The PDK used here is ASAP7 with modified .lib files: the timing, capacitance and power values were changed, while the .lef, .gds and wire RC files are unchanged. All results below are for the modified .lib, and differ from what the original PDK gives.

--- config.mk ---
export PLATFORM = asap7
export DESIGN_NAME = ripple_count_capture
export DESIGN_NICKNAME = d
export VERILOG_FILES = /design/src/rtl/ripple_count_capture.sv
export SDC_FILE = /design/constraint.sdc
export NUM_CORES = 1
export LEC_CHECK = 0
export ABC_AREA = 0
export BUFFER_PORTS_ARGS = -buffer_cell BUFx4_ASAP7_75t_R
export CAP_MARGIN = 20
export CORE_MARGIN = 1
export CORE_UTILIZATION = 46
export CORNER = WC
export DETAILED_ROUTE_END_ITERATION = 8
export PLACE_DENSITY = 0.7
export RECOVER_POWER = 100
export SYNTH_ARGS = -nofsm -noshare
export SYNTH_HDL_FRONTEND = slang
export SYNTH_SLANG_ARGS = --single-unit
export WC_NLDM_LIB_FILES = /design/modified/asap7sc7p5t_AO_RVT_SS_nldm_211120.lib /design/modified/asap7sc7p5t_INVBUF_RVT_SS_nldm_220122.lib /design/modified/asap7sc7p5t_OA_RVT_SS_nldm_211120.lib /design/modified/asap7sc7p5t_SIMPLE_RVT_SS_nldm_211120.lib /design/modified/asap7sc7p5t_SEQ_RVT_SS_nldm_220123.lib
--- constraint.sdc ---
# times in ps, capacitances in fF
create_clock -name clk -period 893 [get_ports clk]
set_clock_uncertainty 5 [all_clocks]
set_input_delay 89.3 -clock clk [delete_from_list [all_inputs] [get_ports clk]]
set_output_delay 89.3 -clock clk [all_outputs]
set_load 5 [all_outputs]
--- src/rtl/ripple_count_capture.sv ---
`default_nettype none
// ============================================================================
// Module      : ripple_count_capture
// Description : Synchronizes and filters a ripple counter output, extends it
//               to a wrap-aware wide count and reports changes as events.
// Revision    : 1.0 - initial release
// ============================================================================
module ripple_count_capture #(
    parameter int IN_W   = 4,
    parameter int EXT_W  = 16,
    parameter int STABLE = 2
) (
    input  logic               clk,
    input  logic               rst,
    input  logic [IN_W-1:0]    cnt_in,
    input  logic               clr,
    output logic [EXT_W-1:0]   ext_count,
    output logic [IN_W-1:0]    acc_val,
    output logic               evt_valid,
    input  logic               evt_ready,
    output logic [IN_W+1:0]    evt_delta,
    output logic               evt_wrap,
    output logic               overrun,
    output logic               ext_ovf
);

    localparam logic [3:0] c_STABLE  = 4'(STABLE);
    localparam logic [3:0] c_CNT_MAX = 4'hF;

    logic [IN_W-1:0]  r_s1;
    logic [IN_W-1:0]  r_s2;
    logic [3:0]       r_stab_cnt;
    logic [IN_W-1:0]  r_acc;
    logic [EXT_W-1:0] r_ext;
    logic             r_evt_valid;
    logic [IN_W+1:0]  r_evt_delta;
    logic             r_evt_wrap;
    logic             r_overrun;
    logic             r_ext_ovf;

    logic             w_accept;
    logic [IN_W-1:0]  w_delta;
    logic             w_wrap;
    logic [EXT_W:0]   w_ext_sum;
    logic [IN_W+2:0]  w_merge_sum;
    logic [IN_W+1:0]  w_merge_sat;
    logic             w_xfer;

    // Stability count is taken from registered state, which gives the
    // extra edge of latency between reaching STABLE and acceptance.
    assign w_accept    = (r_stab_cnt == c_STABLE) && (r_s2 != r_acc);
    assign w_delta     = r_s2 - r_acc;
    assign w_wrap      = (r_s2 < r_acc);
    assign w_ext_sum   = {1'b0, r_ext} + {{(EXT_W+1-IN_W){1'b0}}, w_delta};
    assign w_merge_sum = {1'b0, r_evt_delta} + {3'b000, w_delta};
    assign w_merge_sat = w_merge_sum[IN_W+2] ? '1 : w_merge_sum[IN_W+1:0];
    assign w_xfer      = r_evt_valid && evt_ready;

    always_ff @(posedge clk or posedge rst) begin
        if (rst) begin
            r_s1       <= '0;
            r_s2       <= '0;
            r_stab_cnt <= '0;
        end else begin
            r_s1 <= cnt_in;
            r_s2 <= r_s1;
            if (clr || (r_s1 != r_s2)) begin
                r_stab_cnt <= 4'd1;
            end else if (r_stab_cnt != c_CNT_MAX) begin
                r_stab_cnt <= r_stab_cnt + 4'd1;
            end
        end
    end

    always_ff @(posedge clk or posedge rst) begin
        if (rst) begin
            r_acc       <= '0;
            r_ext       <= '0;
            r_evt_valid <= 1'b0;
            r_evt_delta <= '0;
            r_evt_wrap  <= 1'b0;
            r_overrun   <= 1'b0;
            r_ext_ovf   <= 1'b0;
        end else if (clr) begin
            r_acc       <= r_s2;
            r_ext       <= '0;
            r_evt_valid <= 1'b0;
            r_evt_delta <= '0;
            r_evt_wrap  <= 1'b0;
            r_overrun   <= 1'b0;
            r_ext_ovf   <= 1'b0;
        end else if (w_accept) begin
            r_acc <= r_s2;
            r_ext <= w_ext_sum[EXT_W-1:0];
            if (w_ext_sum[EXT_W]) begin
                r_ext_ovf <= 1'b1;
            end
            if (!r_evt_valid || evt_ready) begin
                r_evt_valid <= 1'b1;
                r_evt_delta <= {2'b00, w_delta};
                r_evt_wrap  <= w_wrap;
            end else begin
                // Consumer stalled: fold this change into the pending event.
                r_overrun   <= 1'b1;
                r_evt_delta <= w_merge_sat;
                r_evt_wrap  <= r_evt_wrap | w_wrap;
            end
        end else if (w_xfer) begin
            r_evt_valid <= 1'b0;
        end
    end

    assign ext_count = r_ext;
    assign acc_val   = r_acc;
    assign evt_valid = r_evt_valid;
    assign evt_delta = r_evt_delta;
    assign evt_wrap  = r_evt_wrap;
    assign overrun   = r_overrun;
    assign ext_ovf   = r_ext_ovf;

endmodule
`default_nettype wire

--- asap7_excerpts/config.mk ---
# Excerpt of asap7/config.mk
# The design's config.mk overrides what is set with ?=.
export DONT_USE_CELLS          = *x1p*_ASAP7* *xp*_ASAP7*
export DONT_USE_CELLS          += SDF* ICG*
export IO_PLACER_H             ?= M4
export IO_PLACER_V             ?= M5
export MIN_ROUTING_LAYER       ?= M2
export MIN_CLK_ROUTING_LAYER   ?= M4
export MAX_ROUTING_LAYER       ?= M7
--- asap7_excerpts/tech.lef ---
# Excerpt of asap7/lef/asap7_tech_1x_201209.lef
LAYER M1
  TYPE ROUTING ;
  DIRECTION VERTICAL ;
  PITCH 0.036 ;
  WIDTH 0.018 ;
END M1
LAYER M2
  TYPE ROUTING ;
  DIRECTION HORIZONTAL ;
  WIDTH 0.018 ;
  PITCH 0.045 0.036 ;
END M2
LAYER M3
  TYPE ROUTING ;
  DIRECTION VERTICAL ;
  PITCH 0.036 ;
  WIDTH 0.018 ;
END M3
LAYER M4
  TYPE ROUTING ;
  DIRECTION HORIZONTAL ;
  PITCH 0.048 ;
  WIDTH 0.024 ;
END M4
LAYER M5
  TYPE ROUTING ;
  DIRECTION VERTICAL ;
  PITCH 0.048 ;
  WIDTH 0.024 ;
END M5
LAYER M6
  TYPE ROUTING ;
  DIRECTION HORIZONTAL ;
  PITCH 0.064 ;
  WIDTH 0.032 ;
END M6
LAYER M7
  TYPE ROUTING ;
  DIRECTION VERTICAL ;
  PITCH 0.064 ;
  WIDTH 0.032 ;
  TYPE ROUTING ;
  DIRECTION VERTICAL ;
END M7
# Excerpt of asap7/lef/asap7sc7p5t_28_R_1x_220121a.lef
SITE asap7sc7p5t
  CLASS CORE ;
  SIZE 0.054 BY 0.270 ;
END asap7sc7p5t
--- asap7_excerpts/setRC.tcl ---
# Excerpt of asap7/setRC.tcl
# kohm/um and fF/um, for estimates until the routed wires are extracted.
set_layer_rc -layer M2 -resistance 4.62311E-02 -capacitance 1.84542E-01
set_layer_rc -layer M3 -resistance 3.63251E-02 -capacitance 1.53955E-01
set_layer_rc -layer M4 -resistance 2.03083E-02 -capacitance 1.89434E-01
set_layer_rc -layer M5 -resistance 1.93005E-02 -capacitance 1.71593E-01
set_layer_rc -layer M6 -resistance 1.18619E-02 -capacitance 1.76146E-01
set_layer_rc -layer M7 -resistance 1.25311E-02 -capacitance 1.47030E-01
set_wire_rc -signal -resistance 3.23151E-02 -capacitance 1.73323E-01
set_wire_rc -clock -resistance 5.13971E-02 -capacitance 1.44549E-01
--- asap7_excerpts/modified/cells.lib ---
/* modified .lib: these are not the original PDK's values */
/* Excerpt of the modified library that the flow read. It holds, for a selection of cell families,
   the type with the most instances after synthesis (run 1). Some cells of the worst setup path
   after synthesis (run 1) are included. Some of that path's arcs have their delay table, with only
   the index points near the path's slews and loads. Where several tables fit an arc's edges, the
   slowest sets its delay; tables that set no delay on this path are left out. The other tables are
   samples, cut to their first index points. Units and nominal conditions, the same in each file,
   are given once. Everything else is left out. */
/* /design/modified/asap7sc7p5t_AO_RVT_SS_nldm_211120.lib (modified) */
library (asap7sc7p5t_AO_RVT_SS_nldm_211120) {
  delay_model : table_lookup;
  capacitive_load_unit (1,ff);
  leakage_power_unit : "1pW";
  time_unit : "1ps";
  voltage_unit : "1V";
  input_threshold_pct_fall : 50;
  input_threshold_pct_rise : 50;
  nom_voltage : 0.63;
  output_threshold_pct_fall : 50;
  output_threshold_pct_rise : 50;
  slew_lower_threshold_pct_fall : 10;
  slew_lower_threshold_pct_rise : 10;
  slew_upper_threshold_pct_fall : 90;
  slew_upper_threshold_pct_rise : 90;
  lu_table_template (delay_template_7x7_x1) {
    variable_1 : input_net_transition;
    variable_2 : total_output_net_capacitance;
  }
  cell (AO21x1_ASAP7_75t_R) {
    area : 0.08748;
    leakage_power () {
      value : 909.475;
    }
    pin (Y) {
      direction : output;
      function : "(A1 * A2) + (B)";
      timing () {
        related_pin : "B";
        timing_sense : positive_unate;
        timing_type : combinational;
        when : "(!A1 * A2)";
        cell_fall (delay_template_7x7_x1) {
          index_1 ("5, 10, 20, 40");
          index_2 ("0.72, 1.44, 2.88");
          values ( \
            "32.2327, 37.0063, 45.1782", \
            "33.5332, 38.2934, 46.4652", \
            "35.9477, 40.7198, 48.8916", \
            "40.7956, 45.5702, 53.7681" \
          );
        }
      }
    }
    pin (A1) {
      direction : input;
      capacitance : 0.555666;
    }
    pin (A2) {
      direction : input;
      capacitance : 0.570512;
    }
    pin (B) {
      direction : input;
      capacitance : 0.571472;
    }
  }
}
/* /design/modified/asap7sc7p5t_INVBUF_RVT_SS_nldm_220122.lib (modified) */
library (asap7sc7p5t_INVBUF_RVT_SS_nldm_211120) {
  lu_table_template (delay_template_7x7_x1) {
    variable_1 : input_net_transition;
    variable_2 : total_output_net_capacitance;
  }
  power_lut_template (power_template_7x7_x1) {
    variable_1 : input_transition_time;
    variable_2 : total_output_net_capacitance;
  }
  cell (BUFx2_ASAP7_75t_R) {
    area : 0.0729;
    leakage_power () {
      value : 1263.55;
    }
    pin (Y) {
      direction : output;
      function : "A";
      timing () {
        related_pin : "A";
        timing_sense : positive_unate;
        timing_type : combinational;
        cell_rise (delay_template_7x7_x1) {
          index_1 ("5, 10, 20");
          index_2 ("1.44, 2.88, 5.76");
          values ( \
            "20.2579, 24.655, 32.6733", \
            "21.8325, 26.2492, 34.185", \
            "24.8145, 29.1914, 37.2171" \
          );
        }
      }
    }
    pin (A) {
      direction : input;
      capacitance : 0.531825;
    }
  }
  cell (INVx1_ASAP7_75t_R) {
    area : 0.04374;
    leakage_power () {
      value : 396.008;
    }
    pin (Y) {
      direction : output;
      function : "!A";
      timing () {
        related_pin : "A";
        timing_sense : negative_unate;
        timing_type : combinational;
        cell_fall (delay_template_7x7_x1) {
          index_1 ("20, 40, 80, 160");
          index_2 ("2.88, 5.76, 11.52, 23.04");
          values ( \
            "21.3477, 33.633, 58.1126, 106.944", \
            "28.0933, 40.3678, 64.7929, 113.522", \
            "38.7445, 53.9827, 78.6357, 126.944", \
            "52.8813, 74.5115, 105.42, 154.928" \
          );
        }
      }
      internal_power () {
        related_pin : "A";
        rise_power (power_template_7x7_x1) {
          index_1 ("5, 10");
          index_2 ("0.72, 1.44, 2.88");
          values ( \
            "0.106425, 0.108068, 0.109236", \
            "0.103383, 0.105725, 0.107101" \
          );
        }
      }
    }
    pin (A) {
      direction : input;
      capacitance : 0.474588;
    }
  }
}
/* /design/modified/asap7sc7p5t_OA_RVT_SS_nldm_211120.lib (modified) */
library (asap7sc7p5t_OA_RVT_SS_nldm_211120) {
  lu_table_template (delay_template_7x7_x1) {
    variable_1 : input_net_transition;
    variable_2 : total_output_net_capacitance;
  }
  power_lut_template (power_template_7x7_x1) {
    variable_1 : input_transition_time;
    variable_2 : total_output_net_capacitance;
  }
  cell (OA21x2_ASAP7_75t_R) {
    area : 0.10206;
    leakage_power () {
      value : 1946.63;
    }
    pin (Y) {
      direction : output;
      function : "(A1 * B) + (A2 * B)";
      internal_power () {
        related_pin : "B";
        when : "(!A1 * A2)";
        rise_power (power_template_7x7_x1) {
          index_1 ("5, 10");
          index_2 ("1.44, 2.88, 5.76");
          values ( \
            "0.140407, 0.146575, 0.152322", \
            "0.138443, 0.144393, 0.150239" \
          );
        }
      }
    }
    pin (A1) {
      direction : input;
      capacitance : 0.502745;
    }
    pin (A2) {
      direction : input;
      capacitance : 0.532066;
    }
    pin (B) {
      direction : input;
      capacitance : 0.520976;
    }
  }
  cell (OAI21x1_ASAP7_75t_R) {
    area : 0.11664;
    pin (Y) {
      direction : output;
      function : "(!A1 * !A2) + (!B)";
      timing () {
        related_pin : "A2";
        timing_sense : negative_unate;
        timing_type : combinational;
        cell_rise (delay_template_7x7_x1) {
          index_1 ("40, 80");
          index_2 ("0.72, 1.44");
          values ( \
            "22.0954, 27.1383", \
            "27.3828, 33.7434" \
          );
        }
      }
    }
    pin (A1) {
      direction : input;
      capacitance : 1.00768;
    }
    pin (A2) {
      direction : input;
      capacitance : 0.85688;
    }
    pin (B) {
      direction : input;
      capacitance : 1.14421;
    }
  }
}
/* /design/modified/asap7sc7p5t_SIMPLE_RVT_SS_nldm_211120.lib (modified) */
library (asap7sc7p5t_SIMPLE_RVT_SS_nldm_211120) {
  lu_table_template (delay_template_7x7_x1) {
    variable_1 : input_net_transition;
    variable_2 : total_output_net_capacitance;
  }
  cell (AND2x2_ASAP7_75t_R) {
    area : 0.08748;
    leakage_power () {
      value : 2055.2;
    }
    pin (Y) {
      direction : output;
      function : "(A * B)";
    }
    pin (A) {
      direction : input;
      capacitance : 0.460921;
    }
    pin (B) {
      direction : input;
      capacitance : 0.5051;
    }
  }
  cell (AND3x2_ASAP7_75t_R) {
    area : 0.10206;
    pin (Y) {
      direction : output;
      function : "(A * B * C)";
      timing () {
        related_pin : "C";
        timing_sense : positive_unate;
        timing_type : combinational;
        cell_rise (delay_template_7x7_x1) {
          index_1 ("20, 40");
          index_2 ("1.44, 2.88, 5.76");
          values ( \
            "38.9485, 44.7303, 54.3539", \
            "42.3268, 47.9785, 57.594" \
          );
        }
      }
    }
    pin (A) {
      direction : input;
      capacitance : 0.56451;
    }
    pin (B) {
      direction : input;
      capacitance : 0.524766;
    }
    pin (C) {
      direction : input;
      capacitance : 0.558489;
    }
  }
  cell (FAx1_ASAP7_75t_R) {
    area : 0.20412;
    leakage_power () {
      value : 2069.33;
    }
    pin (CON) {
      direction : output;
      function : "(!A * !B) + (!A * !CI) + (!B * !CI)";
    }
    pin (SN) {
      direction : output;
      function : "(A * B * !CI) + (A * !B * CI) + (!A * B * CI) + (!A * !B * !CI)";
    }
    pin (A) {
      direction : input;
      capacitance : 1.78231;
    }
    pin (B) {
      direction : input;
      capacitance : 1.95016;
    }
    pin (CI) {
      direction : input;
      capacitance : 1.47987;
    }
  }
  cell (MAJx2_ASAP7_75t_R) {
    area : 0.13122;
    pin (Y) {
      direction : output;
      function : "(A * B) + (A * C) + (B * C)";
      timing () {
        related_pin : "C";
        timing_sense : positive_unate;
        timing_type : combinational;
        when : "(!A * B)";
        cell_fall (delay_template_7x7_x1) {
          index_1 ("10, 20, 40");
          index_2 ("1.44, 2.88");
          values ( \
            "37.9125, 42.7681", \
            "40.5655, 45.4082", \
            "45.3119, 50.146" \
          );
        }
      }
    }
    pin (A) {
      direction : input;
      capacitance : 0.589233;
    }
    pin (B) {
      direction : input;
      capacitance : 1.109;
    }
    pin (C) {
      direction : input;
      capacitance : 0.935578;
    }
  }
  cell (NAND2x1_ASAP7_75t_R) {
    area : 0.08748;
    leakage_power () {
      value : 713.93;
    }
    pin (Y) {
      direction : output;
      function : "(!A) + (!B)";
      timing () {
        related_pin : "A";
        timing_sense : negative_unate;
        timing_type : combinational;
        cell_rise (delay_template_7x7_x1) {
          index_1 ("5, 10");
          index_2 ("0.72, 1.44, 2.88");
          values ( \
            "16.6058, 21.8713, 32.1804", \
            "18.4298, 23.7405, 34.0924" \
          );
        }
      }
    }
    pin (A) {
      direction : input;
      capacitance : 0.767666;
    }
    pin (B) {
      direction : input;
      capacitance : 0.767289;
    }
  }
  cell (NOR2x1_ASAP7_75t_R) {
    area : 0.08748;
    leakage_power () {
      value : 946.771;
    }
    pin (Y) {
      direction : output;
      function : "(!A * !B)";
      timing () {
        related_pin : "A";
        timing_sense : negative_unate;
        timing_type : combinational;
        cell_rise (delay_template_7x7_x1) {
          index_1 ("5, 10, 20");
          index_2 ("0.72, 1.44, 2.88");
          values ( \
            "8.64571, 11.5288, 17.232", \
            "9.65762, 12.5621, 18.2887", \
            "11.4094, 14.3355, 20.097" \
          );
        }
      }
    }
    pin (A) {
      direction : input;
      capacitance : 0.761566;
    }
    pin (B) {
      direction : input;
      capacitance : 0.77408;
    }
  }
  cell (OR3x1_ASAP7_75t_R) {
    area : 0.08748;
    leakage_power () {
      value : 1321.91;
    }
    pin (Y) {
      direction : output;
      function : "(A) + (B) + (C)";
    }
    pin (A) {
      direction : input;
      capacitance : 0.510736;
    }
    pin (B) {
      direction : input;
      capacitance : 0.47514;
    }
    pin (C) {
      direction : input;
      capacitance : 0.475624;
    }
  }
  cell (OR5x1_ASAP7_75t_R) {
    area : 0.11664;
    pin (Y) {
      direction : output;
      function : "(A) + (B) + (C) + (D) + (E)";
      timing () {
        related_pin : "C";
        timing_sense : positive_unate;
        timing_type : combinational;
        cell_fall (delay_template_7x7_x1) {
          index_1 ("80, 160");
          index_2 ("2.88, 5.76, 11.52");
          values ( \
            "77.6638, 91.8999, 116.374", \
            "85.6044, 100.21, 125.221" \
          );
        }
      }
    }
    pin (A) {
      direction : input;
      capacitance : 0.449244;
    }
    pin (B) {
      direction : input;
      capacitance : 0.404307;
    }
    pin (C) {
      direction : input;
      capacitance : 0.40287;
    }
    pin (D) {
      direction : input;
      capacitance : 0.404061;
    }
    pin (E) {
      direction : input;
      capacitance : 0.438653;
    }
  }
  cell (TIEHIx1_ASAP7_75t_R) {
    area : 0.04374;
    leakage_power () {
      value : 0.699682;
    }
    pin (H) {
      direction : output;
      function : "1";
    }
  }
  cell (XOR2x2_ASAP7_75t_R) {
    area : 0.16038;
    leakage_power () {
      value : 2238.24;
    }
    pin (Y) {
      direction : output;
      function : "(A * !B) + (!A * B)";
      timing () {
        related_pin : "A";
        timing_sense : positive_unate;
        timing_type : combinational;
        when : "!B";
        cell_rise (delay_template_7x7_x1) {
          index_1 ("5, 10");
          index_2 ("1.44, 2.88, 5.76");
          values ( \
            "25.2693, 29.94, 37.9875", \
            "26.3836, 31.0442, 39.086" \
          );
        }
      }
    }
    pin (A) {
      direction : input;
      capacitance : 0.821837;
    }
    pin (B) {
      direction : input;
      capacitance : 0.874121;
    }
  }
}
/* /design/modified/asap7sc7p5t_SEQ_RVT_SS_nldm_220123.lib (modified) */
library (asap7sc7p5t_SEQ_RVT_SS_nldm_220123) {
  lu_table_template (delay_template_7x7) {
    variable_1 : input_net_transition;
    variable_2 : total_output_net_capacitance;
  }
  power_lut_template (passive_power_template_7x1) {
    variable_1 : input_transition_time;
  }
  cell (DFFASRHQNx1_ASAP7_75t_R) {
    area : 0.37908;
    leakage_power () {
      value : 3283.6;
    }
    pin (QN) {
      direction : output;
      function : "IQN";
      timing () {
        related_pin : "CLK";
        timing_sense : non_unate;
        timing_type : rising_edge;
        cell_rise (delay_template_7x7) {
          index_1 ("5, 10, 20");
          index_2 ("2.88, 5.76, 11.52");
          values ( \
            "65.0063, 79.9571, 105.948", \
            "66.2477, 81.198, 107.191", \
            "68.7454, 83.6957, 109.686" \
          );
        }
      }
    }
    pin (CLK) {
      direction : input;
      capacitance : 0.377564;
      internal_power () {
        when : "(!D * !RESETN * !SETN * !QN)";
        rise_power (passive_power_template_7x1) {
          index_1 ("5, 10, 20");
          values ( \
            "0.335383, 0.3329, 0.328965" \
          );
        }
      }
    }
    pin (D) {
      direction : input;
      capacitance : 0.459196;
    }
    pin (RESETN) {
      direction : input;
      capacitance : 0.612502;
    }
    pin (SETN) {
      direction : input;
      capacitance : 0.892977;
    }
    ff (IQN,IQNN) {
      clear : "!SETN";
      clocked_on : "CLK";
      next_state : "!D";
      preset : "!RESETN";
    }
  }
}
(results with the modified .lib)
# Cells and area after synthesis (run 1), for the excerpt's cell types

Cells by type:

| library cell     | number | area (um2) |
|---|---|---|
| INVx1            | 48     | 2.100 |
| DFFASRHQNx1      | 42     | 15.921 |
| OA21x2           | 17     | 1.735 |
| NAND2x1          | 12     | 1.050 |
| OR3x1            | 10     | 0.875 |
| AND2x2           | 9      | 0.787 |
| FAx1             | 8      | 1.633 |
| XOR2x2           | 8      | 1.283 |
| AO21x1           | 8      | 0.700 |
| BUFx2            | 6      | 0.437 |
| OR5x1            | 4      | 0.467 |
| NOR2x1           | 4      | 0.350 |
| MAJx2            | 3      | 0.394 |
| OAI21x1          | 3      | 0.350 |
| AND3x2           | 1      | 0.102 |
| TIEHIx1          | 1      | 0.044 |
| other types (18) | 55     | 6.692 |
| all cells        | 239    | 34.919 |

# Cell delays on the worst setup path before layout (run 1)

No wires, ideal clock.

Path kind: register to register
Launch clock arrival: 0.0 ps

Arc by arc:

| library cell | arc     | edges      | input transition (ps) | output load (fF) | arc delay (ps) | output arrival (ps) |
|---|---|---|---|---|---|---|
| DFFASRHQNx1  | CLK->QN | rise->rise | 0.0                   | 3.13             | 65.1           | 65.1 |
| INVx1        | A->Y    | rise->fall | 43.9                  | 6.54             | 45.0           | 110.1 |
| OA211x2      | A2->Y   | fall->fall | 61.7                  | 0.57             | 58.8           | 168.9 |
| AO21x1       | B->Y    | fall->fall | 19.3                  | 0.93             | 37.2           | 206.1 |
| MAJx2        | C->Y    | fall->fall | 19.2                  | 1.48             | 40.5           | 246.6 |
| FAx1         | CI->SN  | fall->rise | 18.0                  | 6.24             | 183.7          | 430.3 |
| FAx1         | B->CON  | rise->fall | 253.5                 | 4.14             | 110.0          | 540.3 |
| OR5x1        | C->Y    | fall->fall | 127.4                 | 3.19             | 83.9           | 624.3 |
| OAI21x1      | A2->Y   | fall->rise | 42.4                  | 0.56             | 21.3           | 645.5 |
| AND3x2       | C->Y    | rise->rise | 25.6                  | 0.46             | 36.0           | 681.5 |

Arrival: 681.5 ps
Data required time: 865.1 ps
Slack: 183.5 ps

(results with the modified .lib)
==> out/metrics.cfg, run 1 <==
[timing]
setup_tns_ps = 0
maxSlewViolCount = 43
rsz0062_at_grt = no
worst_slack_ps = 234
fin_crit_ps = 659
hold_violations = 0
whs_ps = 26.6
relSlewSlack = -0.343
fmax_mhz = 1520
setup_violations = 0
period_share = 0.737
worst_pin_slew_ps = 430

[power_and_ir_drop]
fin_total_pwr_uw = 92.5
peakVddDrop_uv = 706
seqPwrFrac = 0.529
leakage_nw = 337
p_per_area_nw_per_um2 = 2220
comb_power_share = 0.250
switchingPower_uw = 26.4
p_clk_frac = 0.220
swShare = 0.285
internal_power_uw = 65.8

[clock_network]
ctsHoldBuffers = 0
cts_buffers = 5
cts_setup_buffers = 0
clockBufferDepth = 2
cts.reportedPaths.clkPinSlew_ps = 46
root_buffer = BUFx2
clk_latency_ps = 65
postCtsResizedCells = 0
cts_tree = done
clkSinkCount = 42
h-tree-depth = 2

[setup_path]
end_kind = flop
cp_max_fo = 8
startpoint_type = flop
critical_path_required_ps = 935
critical_path_class = reg2reg
crit_arrival_ps = 700
r2r_cells = 9
r2r_slack_ps = 234

[drt]
wl_m4_um = 57
finalWirelength_um = 582
drcViolationCount = 0
ant_nets = 0
via_per_inst = 6.07
vias = 2288
wl_m2_um = 229
routed-wl-m3_um = 279
drtIter0Drc = 81
wl_per_cell_um = 1.54
first_pass_iters = 4

[cells_and_area]
diodes = 0
final_cells = 377
nFillCells = 395
nets = 330
area_growth_pct = 19.5
drive_above_1_share = 0.330

[floorplan]
num_rows = 31
dieWidth_um = 10.7
start_util = 0.483
core-area_um2 = 72.3
fp.dieH_um = 10.7
ios = 38
die_area_um2 = 115

[status]
violations = max-slew violations
status = finished, violations left

[placed_design]
dpl.hpwl_um = 438
dp_cells = 369
place.gp.congestion = 0.544
portBuffers = 37
pre_cts_ws_ps = 245

[logic_synthesis]
avgSynthCellArea_um2 = 0.146
synthArstFlopShare = 1.00
netlist.top_cell.by_area = DFFASRHQNx1
synthTopCellsByArea = DFFASRHQNx1 (46%), INVx1 (6.0%), OA21x2 (5.0%)
postSynthCellCount = 239
ys.warnings.count = 1
synth-main-ff-cell = DFFASRHQNx1
synth_top_area_share = 0.456
syn_area_um2 = 34.9
synth_cell_types = 34
seq_area_frac_synth = 0.456
synth_seq_cells = 42

[global_routing]
grt_pass1_vias = 2081
grt_pass1_wl_um = 960
gr-usage-all-layers = 0.0663
grt_max_degree = 43
grt_remaining_overflow = 0

[run]
cap_violations = 0

[hold_path]
hold_path_class = in2reg
min_delay_path_depth = 1

## layer usage
layer	up-vias	share of wire	GRT usage
M7	-	0	0
M6	0	0	0
M5	0	0.026	0.0173
M4	24	0.098	0.0252
M3	126	0.48	0.127
M2	1281	0.39	0.155
M1	857	-	-
## synthesized netlist by cell type, types with 2 or more instances
cell type / number
AND4x2: 2
BUFx6f: 3
OR5x1: 4
BUFx2: 6
AO21x1: 8
AND3x1: 8
XNOR2x1: 2
DFFASRHQNx1: 42
AND2x2: 9
OR2x2: 5
MAJx2: 3
OA211x2: 7
FAx1: 8
OR4x1: 7
XOR2x2: 8
AOI21x1: 6
NAND2x1: 12
NOR2x1: 4
OR3x1: 10
XNOR2x2: 6
OA21x2: 17
INVx1: 48
OAI21x1: 3
## power by group through the flow
stage / clock network [mW] / registers (mW) / logic [mW]
after floorplan: 0 / 0.0502 / 0.0200
after global placement: 0 / 0.0504 / 0.0232
after detailed placement: 0 / 0.0504 / 0.0232
after CTS: 0.0208 / 0.0490 / 0.0233
after global routing: 0.0219 / 0.0491 / 0.0244
final: 0.0204 / 0.0490 / 0.0231
## sequential cells by signal, summed over array words and instances (netlist names)
name / flops
evt_wrap: 1
acc_val: 4
evt_valid: 1
r_s1: 4
r_stab_cnt: 4
overrun: 1
ext_count: 16
r_s2: 4
evt_delta: 6
ext_ovf: 1
## critical path, cell delays in order (launching register included)
cell and delay (ps):
DFFASRHQNx1 89, NAND2x1 42, FAx1 130, INVx1 47, FAx1 45, FAx1 59, FAx1 79, OR5x1 84
OAI21x1 23, AND3x2 37
## logic make-up (layout without fill, tap and decap cells)
group	after synthesis	after routing	synth area share
compound gates	45	45	0.139
xor+xnor	16	16	0.0743
fa+ha+maj	11	11	0.0580
buf+inv	59	94	0.0910
flops	42	42	0.456
other cells	1	42	0.00125
simple gates	65	65	0.181
## stage by stage
step | utilization | area, um2
floorplan | - | 36.7
global placement | 0.571 | 41.3
detailed placement | 0.571 | 41.3
CTS | 0.581 | 42.0
global route | 0.577 | 41.7
finish | 0.577 | 41.7
## cell type report
type	instances	area, um2	share of cell area
clock buffers	6	0.539	0.0129
clock inverters	2	0.146	0.00349
inverters	48	2.10	0.0503
multi-input cells	137	15.5	0.372
flip-flops and latches	42	15.9	0.382
well taps	62	1.81	0.0433
tie cells	42	1.84	0.0440
repair buffers	38	3.85	0.0922
## placed cells by master (no fill, tap or decap), types with 7 or more instances in the layout
| master | count |
|---|---|
| INVx1 | 48 |
| AO21x1 | 9 |
| FAx1 | 8 |
| DFFASRHQNx1 | 42 |
| AND3x1 | 8 |
| OR3x1 | 10 |
| AND2x2 | 9 |
| NAND2x1 | 13 |
| XOR2x2 | 8 |
| OA211x2 | 7 |
| OA21x2 | 17 |
| BUFx4 | 37 |
| TIEHIx1 | 42 |
| OR4x1 | 7 |
## final timing paths
check,start,end
worst max-delay path,r_s2[0],ext_count[12]
worst min-delay path,cnt_in[2],r_s1[2]
worst max register to register,r_s2[0],ext_count[12]
worst min register to register,r_s1[1],r_s2[1]
max in group asynchronous,rst,evt_delta[0]
min in group asynchronous,rst,r_stab_cnt[1]
(Power assumes the default switching activity.)
==> inputs of run 2 (changes only) <==
--- a/config.mk
+++ b/config.mk
@@ -12,7 +12,7 @@
 export CORE_UTILIZATION = 46
 export CORNER = WC
 export DETAILED_ROUTE_END_ITERATION = 8
-export PLACE_DENSITY = 0.7
+export PLACE_DENSITY = 0.72
 export RECOVER_POWER = 100
 export SYNTH_ARGS = -nofsm -noshare
 export SYNTH_HDL_FRONTEND = slang
==> constraint.sdc (replaced) <==
# times in ps, capacitances in fF
create_clock -name clk -period 590 [get_ports clk]
set_clock_uncertainty 5 [all_clocks]
set_input_delay 59 -clock clk [delete_from_list [all_inputs] [get_ports clk]]
set_output_delay 59 -clock clk [all_outputs]
set_load 5 [all_outputs]
(results with the modified .lib)
==> out/metrics.cfg, run 2 (synthesized netlist as in run 1, its figures left out) <==
[status]
status = finished, violations left  ; unchanged
violations = max-slew violations  ; unchanged

[cells_and_area]
most-common-layout-cells = INVx1 (49), DFFASRHQNx1 (42), TIEHIx1 (42)  ; was INVx1 (48), DFFASRHQNx1 (42), TIEHIx1 (42)
largest_register_ff_count = 16  ; unchanged
fin_area_um2 = 42.1  ; was 41.7 um2
nFillCells = 405  ; was 395
area_growth_pct = 20.7  ; was 19.5%
multi_input_area_um2 = 15.5  ; unchanged
fin_util = 0.583  ; was 0.577
drive_above_1_share = 0.342  ; was 0.330
seq_area_um2 = 15.9  ; unchanged
layout_commonest_cell = INVx1  ; unchanged
diodes = 0  ; unchanged
nets = 337  ; was 330

[setup_path]
startpoint_type = flop  ; unchanged
crit_chain = INVx1 -> OA211x2 -> AO21x1 -> MAJx2 -> FAx1 -> BUFx2 -> INVx1 -> AO21x1 -> OR2x2 -> AO21x1 -> OA211x2 -> AOI21x1  ; was NAND2x1 -> FAx1 -> INVx1 -> FAx1 -> FAx1 -> FAx1 -> OR5x1 -> OAI21x1 -> AND3x2
crit_arrival_ps = 603  ; was 700 ps
critical_path_class = reg2reg  ; unchanged
r2r_slack_ps = 25  ; was 234 ps
cp_max_fo = 5  ; was 8
crit_path_top_delay_cell = DFFASRHQNx1  ; was FAx1
critical_path_required_ps = 628  ; was 935 ps
end_kind = flop  ; unchanged
r2r_end = evt_delta[1]  ; was ext_count[12]
r2r_start = acc_val[1]  ; was r_s2[0]
r2r_cells = 12  ; was 9
slowest_delay_ps = 78  ; was 130 ps
cp_common_cell = AO21x1  ; was FAx1

[clock_network]
clkSinkCount = 42  ; unchanged
h-tree-depth = 2  ; unchanged
clockBufferDepth = 2  ; unchanged
cts.reportedPaths.clkPinSlew_ps = 48  ; was 46 ps
clk_latency_ps = 66  ; was 65 ps
root_buffer = BUFx2  ; unchanged
cts_buffers = 5  ; unchanged
cts_tree = done  ; unchanged

[placed_design]
dpl.hpwl_um = 465  ; was 438 um
place.gp.congestion = 0.538  ; was 0.544
dpl-instance-area_um2 = 41.5  ; was 41.3 um2
portBuffers = 37  ; unchanged

[drt]
drcViolationCount = 0  ; unchanged
finalWirelength_um = 615  ; was 582 um
via_per_inst = 6.03  ; was 6.07
ant_nets = 0  ; unchanged
wl_per_cell_um = 1.60  ; was 1.54 um
vias = 2317  ; was 2,288
drtIter0Drc = 71  ; was 81
first_pass_iters = 3  ; was 4

[hold_path]
hold_path_end = ext_ovf  ; was r_s1[2]
min-delay-start = clr  ; was cnt_in[2]
min_delay_path_depth = 2  ; was 1
hold_path_class = in2reg  ; unchanged

[floorplan]
core-area_um2 = 72.3  ; unchanged
ios = 38  ; unchanged
die_area_um2 = 115  ; unchanged
fp.dieH_um = 10.7  ; unchanged
num_rows = 31  ; unchanged
start_util = 0.483  ; unchanged
dieWidth_um = 10.7  ; unchanged

[timing]
hold_violations = 0  ; unchanged
maxSlewViolCount = 43  ; unchanged
worst_pin_slew_ps = 426  ; was 430 ps
relSlewSlack = -0.330  ; was -0.343
fin_crit_ps = 565  ; was 659 ps
period_share = 0.958  ; was 0.737
fmax_mhz = 1770  ; was 1520 MHz
setup_violations = 0  ; unchanged
setup_tns_ps = 0  ; unchanged
rsz0062_at_grt = no  ; unchanged

[global_routing]
grt_remaining_overflow = 0  ; unchanged
grt_pass1_wl_mm = 1.03  ; was 960 um
grt_max_degree = 43  ; unchanged
grt_pass1_vias = 2263  ; was 2,081
gr-usage-all-layers = 0.0707  ; was 0.0663

[power_and_ir_drop]
p_per_area_nw_per_um2 = 3260  ; was 2220 nW/um2
leakage_nw = 341  ; was 337 nW
peakVddDrop_uv = 845  ; was 706 uV

[run]
cap_violations = 0  ; unchanged

[run 2: changes by cell type in the layout (fill, tap and decap cells not counted), sizes merged]
cell  before  now
INV       50   51
BUF       44   50
[run 2: what timing repair did]
action / in CTS / in global routing
setup buffers: 0 / 1
gates resized for setup: 0 / 0
endpoints found under the hold margin: 4 / 0
hold buffers: 4 / 0
setup endpoints to repair: 0 / 4
[run 2: stage by stage]
| step | setup WS [ps] | std cells | power (mW) | hold slack, ps |
|---|---|---|---|---|
| after global placement | 32.9 | 371 | 0.112 | 47.7 |
| after detailed placement | 18.9 | 371 | 0.112 | 48.4 |
| final | 25.0 | 384 | 0.137 | 9.40 |
| after CTS | 12.0 | 383 | 0.138 | 9.61 |
| after floorplan | -52.1 | 280 | 0.106 | 41.4 |
| after global routing | 1.21 | 384 | 0.142 | 5.81 |
[run 2: cell type report]
cell class                 instances  area share
sequential                        42       0.378
multi-input combinational        137       0.369
tap                               62      0.0429
tie                               42      0.0436
timing repair buffer              45       0.104
clock buffer                       5     0.00865
clock inverter                     3     0.00484
inverter                          48      0.0498
[run 2: critical path, delay by kind of cell, from the launching register on]
family	cells	cell delay, ps
AO/OA/AOI/OAI	6	246
buffers and inverters	3	95
adder cells (fa/ha/maj)	2	88
flip-flops	1	78
AND/OR/NAND/NOR	1	27
[run 2: worst max path at each step]
stage / from / to / slack (ps) / cells past startpoint
3_3_place_gp: r_s2[0] / ext_count[5] / 33 / 10
3_5_place_dp: r_s2[0] / ext_count[5] / 19 / 10
5_1_grt: r_s2[0] / ext_count[12] / 1 / 10
4_1_cts: r_s2[0] / ext_count[5] / 12 / 10
2_1_floorplan: acc_val[1] / ext_count[12] / -52 / 9
6_report: acc_val[1] / evt_delta[1] / 25 / 12
[run 2: metal layers]
layer	wire length, um	track usage	vias to the layer above
M1	-	-	872
M3	316	0.147	129
M5	15	0.0150	0
M4	55	0.0278	20
M2	227	0.154	1296
M7	0	0	-
M6	0	0	0
[run 2: power by group]
group	internal, mW	switching, mW
clock	0.00758	0.0197
combinational	0.0177	0.0179
sequential	0.0713	0.00268
total	0.0966	0.0402
==> inputs of run 3 (changes only) <==
--- a/config.mk
+++ b/config.mk
@@ -13,7 +13,7 @@
 export CORNER = WC
 export DETAILED_ROUTE_END_ITERATION = 8
 export PLACE_DENSITY = 0.72
-export RECOVER_POWER = 100
+export RECOVER_POWER = 50
 export SYNTH_ARGS = -nofsm -noshare
 export SYNTH_HDL_FRONTEND = slang
 export SYNTH_SLANG_ARGS = --single-unit
(results with the modified .lib)
==> out/metrics.cfg, run 3 (synthesized netlist as in run 1, its figures left out) <==
[cells_and_area]
fin_area_um2 = 42.4  ; was 42.1 um2
drive_above_1_share = 0.357  ; was 0.342
area_growth_pct = 21.5  ; was 20.7%
nFillCells = 401  ; was 405
layout_commonest_cell = INVx1  ; unchanged
final_cells = 384  ; unchanged
most-common-layout-cells = INVx1 (47), DFFASRHQNx1 (42), TIEHIx1 (42)  ; was INVx1 (49), DFFASRHQNx1 (42), TIEHIx1 (42)
nets = 337  ; unchanged
diodes = 0  ; unchanged
fin_util = 0.587  ; was 0.583
largest_register_ff_count = 16  ; unchanged
seq_area_um2 = 15.9  ; unchanged
multi_input_area_um2 = 15.8  ; was 15.5 um2

[timing]
setup_violations = 0  ; unchanged
maxSlewViolCount = 43  ; unchanged
setup_tns_ps = 0  ; unchanged
whs_ps = 9.26  ; was 9.40 ps
period_share = 0.956  ; was 0.958
worst_slack_ps = 25.7  ; was 25.0 ps
fmax_mhz = 1770  ; about the same
hold_violations = 0  ; unchanged
worst_pin_slew_ps = 427  ; was 426 ps
relSlewSlack = -0.334  ; was -0.330
fin_crit_ps = 564  ; was 565 ps
rsz0062_at_grt = no  ; unchanged

[placed_design]
pre_cts_ws_ps = 18.9  ; unchanged
place.gp.congestion = 0.538  ; unchanged
portBuffers = 37  ; unchanged
dp_cells = 371  ; unchanged
dpl-instance-area_um2 = 41.5  ; unchanged
dpl.hpwl_um = 465  ; unchanged

[clock_network]
postCtsResizedCells = 0  ; unchanged
clk_latency_ps = 65  ; was 66 ps
cts_tree = done  ; unchanged
root_buffer = BUFx2  ; unchanged
cts_buffers = 5  ; unchanged
h-tree-depth = 2  ; unchanged
clockBufferDepth = 2  ; unchanged
cts.reportedPaths.clkPinSlew_ps = 48  ; about the same
clkSinkCount = 42  ; unchanged

[setup_path]
critical_path_class = reg2reg  ; unchanged
cp_max_fo = 7  ; was 5
r2r_cells = 10  ; was 12
r2r_slack_ps = 26  ; was 25 ps
critical_path_required_ps = 633  ; was 628 ps
r2r_start = r_s2[0]  ; was acc_val[1]
startpoint_type = flop  ; unchanged
crit_arrival_ps = 607  ; was 603 ps
end_kind = flop  ; unchanged
r2r_end = ext_count[12]  ; was evt_delta[1]

[floorplan]
start_util = 0.483  ; unchanged
core-area_um2 = 72.3  ; unchanged
dieWidth_um = 10.7  ; unchanged
num_rows = 31  ; unchanged
ios = 38  ; unchanged
fp.dieH_um = 10.7  ; unchanged
die_area_um2 = 115  ; unchanged

[global_routing]
grt_pass1_wl_mm = 1.03  ; unchanged
grt_pass1_vias = 2263  ; unchanged
grt_max_degree = 43  ; unchanged
use_m4 = 0.0278  ; unchanged
gr-usage-m3 = 0.147  ; unchanged
grt_remaining_overflow = 0  ; unchanged
use_m2 = 0.154  ; unchanged
gr-usage-all-layers = 0.0707  ; unchanged
grt.busiest_layer = M2  ; unchanged

[power_and_ir_drop]
comb_power_share = 0.261  ; about the same
p_clk_frac = 0.198  ; was 0.199
seqPwrFrac = 0.540  ; about the same
p_per_area_nw_per_um2 = 3240  ; was 3260 nW/um2
leakage_nw = 343  ; was 341 nW
peakVddDrop_uv = 847  ; was 845 uV
fin_total_pwr_uw = 137  ; about the same
switchingPower_uw = 40.3  ; was 40.2 uW
internal_power_uw = 96.7  ; was 96.6 uW
swShare = 0.294  ; was 0.293

[drt]
drtIter0Drc = 59  ; was 71
first_pass_iters = 3  ; unchanged
vias = 2335  ; was 2,317
wl_per_cell_um = 1.60  ; about the same
ant_nets = 0  ; unchanged
finalWirelength_um = 614  ; was 615 um
via_per_inst = 6.08  ; was 6.03
drcViolationCount = 0  ; unchanged

[status]
status = finished, violations left  ; unchanged
violations = max-slew violations  ; unchanged

[run]
cap_violations = 0  ; unchanged

[hold_path]
min-delay-start = clr  ; unchanged
hold_path_class = in2reg  ; unchanged
min_delay_path_depth = 2  ; unchanged
hold_path_end = ext_ovf  ; unchanged

## run 3: cell types whose count changed in the layout (fill, tap and decap cells not counted)
cell	previous run	this run
AO21x1	9	8
INVx1	49	47
AO21x2	0	1
NAND2x1	13	12
NAND2x2	0	1
AND5x1	1	0
AND5x2	0	1
INVx3	1	3
## run 3: critical path: stages, from the launching register on
cell         delay [ps]
DFFASRHQNx1          88
NAND2x1              42
FAx1                 74
INVx1                31
FAx1                 36
FAx1                 66
FAx1                 38
BUFx3                36
OR5x1                70
OAI21x1              23
AND3x2               37
## run 3: area by class of cell
cell class	instances	share of cell area
clock inverter	3	0.00481
inverter	48	0.0508
multi-input combinational	137	0.372
tie	42	0.0433
tap	62	0.0426
sequential	42	0.375
clock buffer	5	0.00859
timing repair buffer	45	0.103
## run 3: how the worst max path moves through the flow
stage / end / from / cells past startpoint
after floorplan: ext_count[12] / acc_val[1] / 9
after global placement: ext_count[5] / r_s2[0] / 10
after detailed placement: ext_count[5] / r_s2[0] / 10
after CTS: ext_count[5] / r_s2[0] / 10
after global routing: ext_count[12] / r_s2[0] / 10
final: ext_count[12] / r_s2[0] / 10
## run 3: power groups by stage
stage	sequential [mW]	combinational [mW]	clock (mW)
after floorplan	0.0760	0.0301	0
after global placement	0.0763	0.0353	0
after detailed placement	0.0763	0.0357	0
after CTS	0.0742	0.0361	0.0281
after global routing	0.0744	0.0378	0.0300
final	0.0742	0.0359	0.0272
## run 3: repair_timing
item | CTS | global route
endpoints found under the setup margin | 0 | 4
setup buffers | 0 | 1
hold endpoints to repair | 4 | 0
hold buffers | 4 | 0
## run 3: layer usage
| layer | routed length (um) | up-vias |
|---|---|---|
| M7 | 0 | - |
| M6 | 0 | 0 |
| M5 | 15 | 0 |
| M4 | 54 | 20 |
| M3 | 314 | 128 |
| M2 | 228 | 1315 |
| M1 | - | 872 |
